<file path="src/rtl/uart_prog_loader.sv">
// UART program loader: deserialises frames on i_RX while i_Load is high and
// writes each good word to program memory at an auto-incrementing address.
module uart_prog_loader #(
  parameter int BAUD_DIV  = 24,
  parameter int DATA_W    = 8,
  parameter int ADDR_W    = 5,
  parameter int PARITY    = 0,
  parameter int STOP_BITS = 1
) (
  input  logic              i_Clk,
  input  logic              i_Reset,
  input  logic              i_Load,
  input  logic              i_RX,
  output logic              o_Wr_en,
  output logic [ADDR_W-1:0] o_Wr_addr,
  output logic [DATA_W-1:0] o_Wr_data,
  output logic              o_Busy,
  output logic              o_Done,
  output logic              o_FE,
  output logic              o_PE,
  output logic [ADDR_W:0]   o_Word_count
);

  localparam logic [15:0]   BIT_LAST  = 16'(BAUD_DIV - 1);
  localparam logic [15:0]   HALF_LAST = 16'(BAUD_DIV / 2 - 1);
  localparam logic [3:0]    DATA_LAST = 4'(DATA_W - 1);
  localparam logic [3:0]    STOP_LAST = 4'(STOP_BITS - 1);
  localparam logic [ADDR_W:0] LAST_CNT = {1'b0, {ADDR_W{1'b1}}};

  typedef enum logic [2:0] {
    S_IDLE, S_START, S_DATA, S_PAR, S_STOP, S_WRITE
  } state_t;

  state_t              r_state, w_next;
  logic                r_sync1, r_sync2, r_loadD;
  logic [15:0]         r_baud;
  logic [3:0]          r_bitCnt;
  logic [DATA_W-1:0]   r_shift;
  logic                r_bad, r_fe, r_pe;
  logic [ADDR_W-1:0]   r_addr;
  logic [ADDR_W:0]     r_count;

  logic w_rx, w_loadRise, w_bitTick, w_midStart, w_full, w_parExp;

  assign w_rx       = r_sync2;
  assign w_loadRise = i_Load & ~r_loadD;
  assign w_bitTick  = (r_baud == BIT_LAST);
  assign w_midStart = (r_baud == HALF_LAST);
  assign w_full     = r_count[ADDR_W];
  assign w_parExp   = (PARITY == 2) ? ~(^r_shift) : ^r_shift;

  // Dropping Load aborts any frame in flight, but a WRITE already under way completes
  always_comb begin
    w_next = r_state;
    case (r_state)
      S_IDLE:  if (i_Load && !w_rx) w_next = S_START;
      S_START: if (w_midStart) w_next = w_rx ? S_IDLE : S_DATA;
      S_DATA:  if (w_bitTick && r_bitCnt == DATA_LAST)
                 w_next = (PARITY != 0) ? S_PAR : S_STOP;
      S_PAR:   if (w_bitTick) w_next = S_STOP;
      S_STOP:  if (w_bitTick && r_bitCnt == STOP_LAST)
                 w_next = (!r_bad && w_rx && !w_full) ? S_WRITE : S_IDLE;
      S_WRITE: w_next = S_IDLE;
      default: w_next = S_IDLE;
    endcase
    if (!i_Load && r_state != S_WRITE) w_next = S_IDLE;
  end

  always_ff @(posedge i_Clk) begin
    if (i_Reset) begin
      r_state  <= S_IDLE;
      r_sync1  <= 1'b1;
      r_sync2  <= 1'b1;
      r_loadD  <= 1'b0;
      r_baud   <= '0;
      r_bitCnt <= '0;
      r_shift  <= '0;
      r_bad    <= 1'b0;
      r_fe     <= 1'b0;
      r_pe     <= 1'b0;
      r_addr   <= '0;
      r_count  <= '0;
    end else begin
      r_sync1 <= i_RX;
      r_sync2 <= r_sync1;
      r_loadD <= i_Load;
      r_state <= w_next;

      // Baud and bit counters restart on every state change
      if (w_next != r_state || r_state == S_IDLE || w_bitTick) r_baud <= '0;
      else r_baud <= r_baud + 16'd1;

      if (w_next != r_state) r_bitCnt <= '0;
      else if (w_bitTick)    r_bitCnt <= r_bitCnt + 4'd1;

      if (r_state == S_IDLE) r_bad <= 1'b0;
      if (r_state == S_DATA && w_bitTick) r_shift <= {w_rx, r_shift[DATA_W-1:1]};
      if (r_state == S_PAR && w_bitTick && w_rx != w_parExp) begin
        r_bad <= 1'b1;
        r_pe  <= 1'b1;
      end
      if (r_state == S_STOP && w_bitTick && !w_rx) begin
        r_bad <= 1'b1;
        r_fe  <= 1'b1;
      end

      // A new load session clears the sticky flags and the write pointer
      if (w_loadRise) begin
        r_fe    <= 1'b0;
        r_pe    <= 1'b0;
        r_addr  <= '0;
        r_count <= '0;
      end else if (r_state == S_WRITE) begin
        r_addr  <= r_addr + 1'b1;
        r_count <= r_count + 1'b1;
      end
    end
  end

  assign o_Wr_en      = (r_state == S_WRITE);
  assign o_Wr_addr    = r_addr;
  assign o_Wr_data    = r_shift;
  assign o_Busy       = (r_state == S_START) || (r_state == S_DATA) ||
                        (r_state == S_PAR)   || (r_state == S_STOP);
  assign o_Done       = w_full || (o_Wr_en && r_count == LAST_CNT);
  assign o_FE         = r_fe;
  assign o_PE         = r_pe;
  assign o_Word_count = r_count;

endmodule

</file>
<file path="config.mk">
export PLATFORM = ihp-sg13g2
export DESIGN_NAME = uart_prog_loader
export DESIGN_NICKNAME = d
export VERILOG_FILES = /design/src/rtl/uart_prog_loader.sv
export SDC_FILE = /design/constraint.sdc
export NUM_CORES = 1
export LEC_CHECK = 0
export BUFFER_PORTS_ARGS = -buffer_cell sg13g2_buf_2
export CORE_MARGIN = 24
export CORE_UTILIZATION = 50
export CTS_CLUSTER_SIZE = 6
export DETAILED_ROUTE_END_ITERATION = 6
export PLACE_DENSITY_LB_ADDON = 0.08
export SLEW_MARGIN = 20
export SYNTH_ARGS = -nofsm -noshare
export SYNTH_HDL_FRONTEND = slang
export SYNTH_SLANG_ARGS = --single-unit
</file>
<file path="constraint.sdc">
create_clock -name i_Clk -period 1.9 [get_ports i_Clk]
set_input_delay 0.38 -clock i_Clk [delete_from_list [all_inputs] [get_ports i_Clk]]
set_output_delay 0.38 -clock i_Clk [all_outputs]
set_load 0.005 [all_outputs]
</file>
==> results of run 1 <==
-- kinds of logic (layout without fill, tap and decap cells) --
group	count (synthesis)	after routing
compound gates	21	21
simple gates	147	147
buf+inv	25	60
mux	8	8
xor+xnor	38	38
flops	48	48
other cells	1	48
-- worst max-delay path: stages (launching register included) --
cell	delay, ns
dfrbpq_1	0.21
nand3b_1	0.27
nor2_1	0.22
nand4_1	0.22
nand2b_1	0.08
buf_2	0.08
-- Yosys cell counts, drive strengths merged --
master / count
nand3: 16
and4: 2
nand4: 14
nor2: 28
a21o: 3
nor2b: 3
nand2: 17
and3: 2
or2: 4
xor2: 20
inv: 12
o21ai: 5
nand2b: 3
dfrbpq: 48
nand3b: 5
or4: 5
xnor2: 18
and2: 15
tiehi: 1
nor4: 7
or3: 2
a221oi: 2
mux2: 8
a21oi: 8
buf: 13
nor3: 24
a22oi: 3
-- through the flow --
step | utilization (%) | hold WS (ns) | area, sq um
floorplan | - | 0.266 | 5220
global placement | 58.1 | 0.269 | 5410
detailed placement | 58.1 | 0.273 | 5410
CTS | 59.6 | 0.291 | 5540
global route | 59.6 | 0.300 | 5540
finish | 59.6 | 0.288 | 5540
-- sequential cells by signal, indices dropped and copies added, names as in the netlist --
| name | count |
|---|---|
| r_baud | 16 |
| o_Wr_data | 8 |
| o_Word_count | 6 |
| o_Wr_addr | 5 |
| r_bitCnt | 4 |
| r_state | 3 |
| o_FE | 1 |
| o_PE | 1 |
| r_bad | 1 |
| r_loadD | 1 |
| r_sync1 | 1 |
| r_sync2 | 1 |
-- where the power goes --
part / switching [uW] / internal, uW
clock network: 202 / 174
registers: 1.42 / 1360
logic: 29.7 / 8.38
total: 234 / 1540
-- worst min path at each step --
stage,from,to,slack [ns],depth (start not counted)
2_1_floorplan,r_sync1$_SDFF_PP1_,r_sync2$_SDFF_PP1_,0.27,1
3_3_place_gp,r_sync1$_SDFF_PP1_,r_sync2$_SDFF_PP1_,0.27,1
4_1_cts,r_sync1$_SDFF_PP1_,r_sync2$_SDFF_PP1_,0.29,1
3_5_place_dp,r_sync1$_SDFF_PP1_,r_sync2$_SDFF_PP1_,0.27,1
5_1_grt,i_RX,r_sync1$_SDFF_PP1_,0.30,2
6_report,r_sync1$_SDFF_PP1_,r_sync2$_SDFF_PP1_,0.29,1
-- routing by layer --
metal   wire length (um)  part of all wire, %
Metal5                23                 0.29
Metal4               185                  2.4
Metal3              3390                   43
Metal2              4220                   54
-- final cells by class --
| cell class | count | area (sq um) |
|---|---|---|
| clock buffers | 9 | 131 |
| fillers | 525 | 3760 |
| inverters | 12 | 65.3 |
| multi-input cells | 214 | 2310 |
| flip-flops and latches | 48 | 2350 |
| tie cells | 48 | 348 |
| repair buffers | 39 | 332 |
==> impl_metrics.ini, run 1 <==
[status]
outcome = finished clean

[sta]
max_freq_ghz = 0.589
fin_crit_ns = 1.70
final.setup.tns_ns = 0
setup_violations = 0
drv_fanout = 0
skew_ns = 0.00360
maxSlewHeadroom_pct = 86.0
worst_slew_pin_slew_ns = 0.350
slew_violations = 0
rsz0062_at_grt = no
finalCritPeriodShare_pct = 89.4
fin_ws_ns = 0.201
hold_violations = 0

[yosys]
mappedNetlistArea_sq_um = 4880
synth_compound_area_share_pct = 4.46
synth-simple-area-share_pct = 28.6
synth_top_area_share_pct = 48.2
synth_comb_area_leader = simple AND/OR/NAND/NOR gates
synthXorXnorAreaFrac_pct = 11.3
syn_inst = 288
synth_warnings = 1
ys_seq_elements = 48
synthTopCellsByArea = dfrbpq_1, xor2_1, xnor2_1
synthMuxAreaShare_pct = 2.98
ys_seq_area_share_pct = 48.2
ys_types = 33
avgSynthCellArea_sq_um = 16.9
post-synth-top-area-cell = dfrbpq_1

[floorplan]
chipWidth_um = 147
ioPinCount = 28
taps = 0
initial_core_util_pct = 52.4
core_area_sq_um = 9300
rows = 25
die_area_sq_um = 21500
die_h_um = 147

[setup_path]
cp-end-kind = primary output
endpoint = o_Done
critPathKind = reg2out
start_kind = flip-flop
worstRegToRegCells = 7
r2r_slack_ns = 0.33
r2r-start = r_baud[10]$_SDFF_PP0_
crit_start = r_state[1]$_SDFF_PP0_
cp.required_ns = 1.52
cp.arrival_ns = 1.32
critPathMaxFanout = 5
rr_endpoint = r_baud[3]$_SDFF_PP0_

[cells_and_area]
nets = 376
antenna-diode-count = 0
syn_to_final_growth_pct = 13.6
final_cell_mix = dfrbpq_1, tiehi, nor2_1
drive_gt1_share_pct = 10.8
instances_no_fill = 370

[worst_hold_path]
hold_path.class = reg2reg

[route]
vias = 2101
wl_per_cell_um = 21.2
first_iter_violations = 157
wirelength_um = 7830
via_per_inst = 5.68
ant_nets = 0
first_pass_iters = 4
drcViolationCount = 0

[place]
io_buffers = 27
dp_hpwl_um = 6140
gp_congestion = 0.506
post-place-ws_ns = 0.348
placed_cells = 361

[global_route]
grt_overflow_total = 0
antenna_found_initial = 0
grt_max_degree = 9
grt_usage_pct = 5.17
grt_use_metal2_pct = 13.5
grt_pass1_vias = 2131
grt-busiest-layer = Metal2
grt_first_pass_wirelength_um = 12700
grtUsagemetal4_pct = 0.0637
gr-usage-metal3_pct = 7.77

[clock_tree]
cts.path.max_buffers = 2
cts_resized = 0
cts.sinks = 48
worstSkewPairLatency_ns = 0.23
cts_root_buf = buf_4
ctsHoldBuffers = 0
cts_tree = built
cts_buffers = 9
path_clk_slew_ns = 0.04
cts_setup_buffers = 0
cts.htree.levels = 3

[power]
p_per_area_nw_per_um2 = 321
leakagePower_uw = 0.250
ir_worst_vdd_mv = 2.33
power_uw = 1780

[run]
drv_cap = 0
No activity file was read; power rests on OpenSTA's default activity.
==> inputs of run 2 (changes only) <==
--- a/config.mk
+++ b/config.mk
@@ -8,3 +8,2 @@
 export BUFFER_PORTS_ARGS = -buffer_cell sg13g2_buf_2
-export CORE_MARGIN = 24
 export CORE_UTILIZATION = 50
@@ -12,2 +11,3 @@
 export DETAILED_ROUTE_END_ITERATION = 6
+export MAX_ROUTING_LAYER = Metal4
 export PLACE_DENSITY_LB_ADDON = 0.08
==> constraint.sdc (replaced) <==
create_clock -name i_Clk -period 1.9 [get_ports i_Clk]
set_input_delay 0.57 -clock i_Clk [delete_from_list [all_inputs] [get_ports i_Clk]]
set_output_delay 0.57 -clock i_Clk [all_outputs]
set_load 0.005 [all_outputs]
==> run 2 against run 1 <==
Against the previous run:
- flip-flop and latch count stayed put
- clock-buffer cell count stayed put
- register-to-register slack worse by 0.05 ns
- routed wire length is 2.2% lower
- clock skew is 0.0024 ns higher
- combinational power is 1% lower
==> impl_metrics.ini, run 2 (synthesis results as in run 1) <==
[place]
io_buffers = 27
gp_congestion = 0.538
dp_hpwl_um = 5960
post-place-ws_ns = 0.193

[cells_and_area]
fillers = 517
multi_input_area_sq_um = 2310
ff_latch_area_sq_um = 2350
top_register = r_baud
final_cell_mix = dfrbpq_1, tiehi, nor2_1, buf_2, nor3_1
syn_to_final_growth_pct = 13.7
nets = 376
drive_gt1_share_pct = 11.1
largest_reg_flops = 16
antenna-diode-count = 0

[clock_tree]
cts.sinks = 48
cts.htree.levels = 3
cts.path.max_buffers = 2
cts_tree = built
ctsHoldBuffers = 0
cts_root_buf = buf_4
cts_setup_buffers = 0
cts_buffers = 9
path_clk_slew_ns = 0.04
worstSkewPairLatency_ns = 0.23
cts_resized = 0

[sta]
worst_slew_pin_slew_ns = 0.338
rsz0062_at_grt = no
maxSlewHeadroom_pct = 86.5
fin_crit_ns = 1.73
finalCritPeriodShare_pct = 91.1
fin_ws_ns = 0.168
drv_fanout = 0
final.setup.tns_ns = 0
setup_violations = 0
hold_violations = 0
skew_ns = 0.00605
max_freq_ghz = 0.577
slew_violations = 0

[setup_path]
cp-end-kind = primary output
critPathMaxFanout = 5
worstRegToRegCells = 6
r2r_slack_ns = 0.28
start_kind = flip-flop
critPathKind = reg2out
cp.arrival_ns = 1.16
cp.required_ns = 1.33

[floorplan]
ioPinCount = 28
die_area_sq_um = 17900
chipWidth_um = 134
die_h_um = 134
initial_core_util_pct = 52.4
core_area_sq_um = 9300
taps = 0
rows = 25

[run]
drv_cap = 0

[route]
via_per_inst = 5.66
wirelength_um = 7660
wl_per_cell_um = 20.7
vias = 2096
ant_nets = 0
wl_metal3_um = 3360
routed-wl-metal4_um = 145
drcViolationCount = 0
first_iter_violations = 77
wl_metal2_um = 4150
first_pass_iters = 4

[worst_hold_path]
holdPathStages = 1
hold_path.class = reg2reg

[global_route]
grt_max_degree = 9
grt_overflow_total = 0
grt_first_pass_wirelength_um = 12900
antenna_found_initial = 0
grt_usage_pct = 8.77
grt_pass1_vias = 2176

[power]
leakagePower_uw = 0.252
ir_worst_vdd_mv = 2.62
power_uw = 1780
p_per_area_nw_per_um2 = 321

[status]
outcome = finished clean
==> run 2: changes by cell type in the layout (fill, tap and decap cells not counted) <==
cell,before,now
nor2_1,28,27
nor2_2,0,1
==> run 2: through the flow <==
step	utilization, %	instance area [sq um]	hold slack, ns	std cells
after floorplan	-	5220	0.266	335
after global placement	58.1	5410	0.268	361
after detailed placement	58.1	5410	0.271	361
after CTS	59.6	5540	0.288	370
after global routing	59.6	5540	0.307	370
final	59.6	5540	0.286	370
==> run 2: routing by layer <==
| metal | GRT usage, % | part of all wire [%] | vias to the layer above |
|---|---|---|---|
| Metal1 | - | - | 1150 |
| Metal2 | 16.3 | 54 | 912 |
| Metal3 | 9.61 | 44 | 34 |
| Metal4 | 0.0788 | 1.9 | 0 |
| Metal5 | - | 0 | - |
==> run 2: final timing paths <==
check                                            from               endpoint
worst max register to register  r_baud[10]$_SDFF_PP0_  r_baud[11]$_SDFF_PP0_
worst max-delay path            r_state[2]$_SDFF_PP0_                 o_Done
worst min-delay path               r_sync1$_SDFF_PP1_     r_sync2$_SDFF_PP1_
worst min register to register     r_sync1$_SDFF_PP1_     r_sync2$_SDFF_PP1_
==> run 2: power breakdown <==
part	switching [uW]	internal (uW)
Clock	206	174
Sequential	1.41	1360
Combinational	29.7	8.09
Total	237	1540
==> run 2: cell type report <==
type / instances / area share [%]
Tie cell: 48 / 6.29
Clock buffer: 9 / 2.36
Timing Repair Buffer: 39 / 5.99
Inverter: 12 / 1.18
Sequential cell: 48 / 42.4
Multi-Input combinational cell: 214 / 41.7
==> run 2: critical path, stage by stage (launching register included) <==
cell and delay, ns:
dfrbpq_1 0.23, nand3b_1 0.20, nor2_2 0.15, nand4_1 0.20, nand2b_1 0.08, buf_2 0.09
==> inputs of run 3 (changes only) <==
- ABC_AREA: default -> 1
==> run 3 against run 2 <==
Against the previous run:
- largest cell class unchanged
- routed wire length fell by 14%
- core utilization grew 2.6 points
- combinational power fell by 16%
- critical endpoint unchanged
- via count fell by 10%
- clock skew barely moved
- critical path depth increased by 10
- die area shrank 6.6%
- critical path type unchanged
- worst hold slack worse by 0.018 ns
- sequential power hardly changed
- first-iteration DRC count up 3.9%
- register-to-register slack worse by 0.02 ns
==> impl_metrics.ini, run 3 <==
[floorplan]
ioPinCount = 28
taps = 0
chipWidth_um = 129
rows = 24
initial_core_util_pct = 52.3
die_h_um = 129
core_area_sq_um = 8490
die_area_sq_um = 16700

[yosys]
syn_inst = 288
mappedNetlistArea_sq_um = 4440
post-synth-top-area-cell = dfrbpq_1
synth_warnings = 1
yosysMostFrequentCell = dfrbpq_1
synth_top_area_share_pct = 52.9
synth_top_flop_cell = dfrbpq_1
synthTopCellsByArea = dfrbpq_1, nor2_1, xnor2_1
ys_types = 26
ys_seq_area_share_pct = 52.9
ys_seq_elements = 48
avgSynthCellArea_sq_um = 15.4
yosys-top-cells-count = dfrbpq_1, nor2_1, inv_1, nand2_1, xnor2_1

[worst_hold_path]
hold_path.class = reg2reg

[cells_and_area]
nets = 389
finalInstanceArea_sq_um = 5280
drive_gt1_share_pct = 17.5
mostFrequentLayoutCell = tiehi
syn_to_final_growth_pct = 18.9
largest_reg_flops = 16
antenna-diode-count = 0
final_cell_mix = tiehi, nor2_1, dfrbpq_1
fillers = 477
top_register = r_baud

[setup_path]
worst_path_max_delay_cell = dfrbpq_2
start_kind = flip-flop
cp.arrival_ns = 1.24
cp_top_family = simple AND/OR/NAND/NOR gates
cp-end-kind = primary output
cpPeakStageDelay_ns = 0.20
crit_chain = inv_1, nor3_2, inv_2, nor2b_2, nand2_2, inv_2, nand2_2, inv_2, nand2_2, inv_2, nand2_2, inv_1, nor2_1, inv_1, buf_2
critPathKind = reg2out
critPathMaxFanout = 3
cp.required_ns = 1.33
crit_buf_inv = 8

[global_route]
gr-usage-metal3_pct = 9.30
grt_use_metal2_pct = 14.0
grt_usage_pct = 7.91
grt-busiest-layer = Metal2
antenna_found_initial = 0
grt_first_pass_wirelength_um = 10600
grt_max_degree = 9
grtUsagemetal4_pct = 0
grt_overflow_total = 0
grt_pass1_vias = 2026

[sta]
max_freq_ghz = 0.551
skew_ns = 0.00573
fin_crit_ns = 1.81
maxSlewHeadroom_pct = 88.8
whs_ns = 0.268
drv_fanout = 0
hold_violations = 0
setup_violations = 0
slew_violations = 0
worst_slew_pin_slew_ns = 0.280
finalCritPeriodShare_pct = 95.5

[clock_tree]
cts.path.max_buffers = 2
cts_tree = built
cts.sinks = 48
cts_buffers = 9
ctsHoldBuffers = 0
cts.htree.levels = 3
worstSkewPairLatency_ns = 0.23
cts_root_buf = buf_4
path_clk_slew_ns = 0.04

[route]
first_iter_violations = 80
ant_nets = 0
via_per_inst = 4.92
wl_per_cell_um = 17.2
vias = 1886
wirelength_um = 6600
drcViolationCount = 0
first_pass_iters = 4

[place]
gp_congestion = 0.582
postPlaceCellArea_sq_um = 5070
dp_hpwl_um = 5060
io_buffers = 27

[power]
p_per_area_nw_per_um2 = 337
power_uw = 1780
ir_worst_vdd_mv = 3.66
leakagePower_uw = 0.216

[status]
outcome = finished clean

[run]
drv_cap = 0
==> run 3: cell count changes after synthesis, moves of 6 or more <==
cell     delta
and2_1     -14
xor2_1     -19
nor2_1     +19
inv_1      +24
o21ai_1     +6
nand4_1    -10
nand2_1    +18
a21oi_1     +7
mux2_1      -8
==> run 3: worst paths after layout <==
kind / depth (start not counted) / start / slack, ns / end
worst max register to register: 15 / r_baud[0]$_SDFF_PP0_ / 0.26 / r_baud[10]$_SDFF_PP0_
worst min-delay path: 1 / r_sync1$_SDFF_PP1_ / 0.27 / r_sync2$_SDFF_PP1_
worst min register to register: 1 / r_sync1$_SDFF_PP1_ / 0.27 / r_sync2$_SDFF_PP1_
worst max-delay path: 15 / r_state[0]$_SDFF_PP0_ / 0.09 / o_Done
==> run 3: cells by family after synthesis <==
family	after synthesis	synth area share, %
buf+inv	44	6.29
flops	48	52.9
compound gates	26	5.31
other cells	1	0.163
simple gates	148	28.4
xor+xnor	21	6.86
==> run 3: through the flow <==
stage | setup TNS (ns) | util (%) | std cells | worst slack [ns]
after floorplan | 0 | - | 335 | 0.180
after global placement | 0 | 59.7 | 369 | 0.181
after detailed placement | 0 | 59.7 | 369 | 0.133
after CTS | 0 | 61.4 | 379 | 0.00103
after global routing | -0.0399 | 62.2 | 383 | -0.0399
final | 0 | 62.2 | 383 | 0.0858
==> run 3: repair_timing <==
action                     4_1_cts  5_1_grt
gates resized for setup          3       11
cloned                           0        0
setup buffers                    1        4
setup endpoints to repair        1        7
pin swaps                        0        2
==> run 3: power by group <==
| group | switching, uW | internal (uW) |
|---|---|---|
| clock | 209 | 174 |
| sequential | 1.09 | 1360 |
| combinational | 24.5 | 7.05 |
| total | 234 | 1540 |
==> run 3: metal layers <==
metal / share of wire, % / routed length, um
Metal5: 0 / 0
Metal4: 0.33 / 22
Metal3: 43 / 2840
Metal2: 57 / 3740
==> run 3: cell type report <==
cell class	count	area, sq um	share of cell area (%)
Clock buffer	9	131	2.47
Sequential cell	48	2360	44.6
Timing Repair Buffer	44	377	7.15
Multi-Input combinational cell	195	1830	34.6
Inverter	39	238	4.50
Tie cell	48	348	6.60
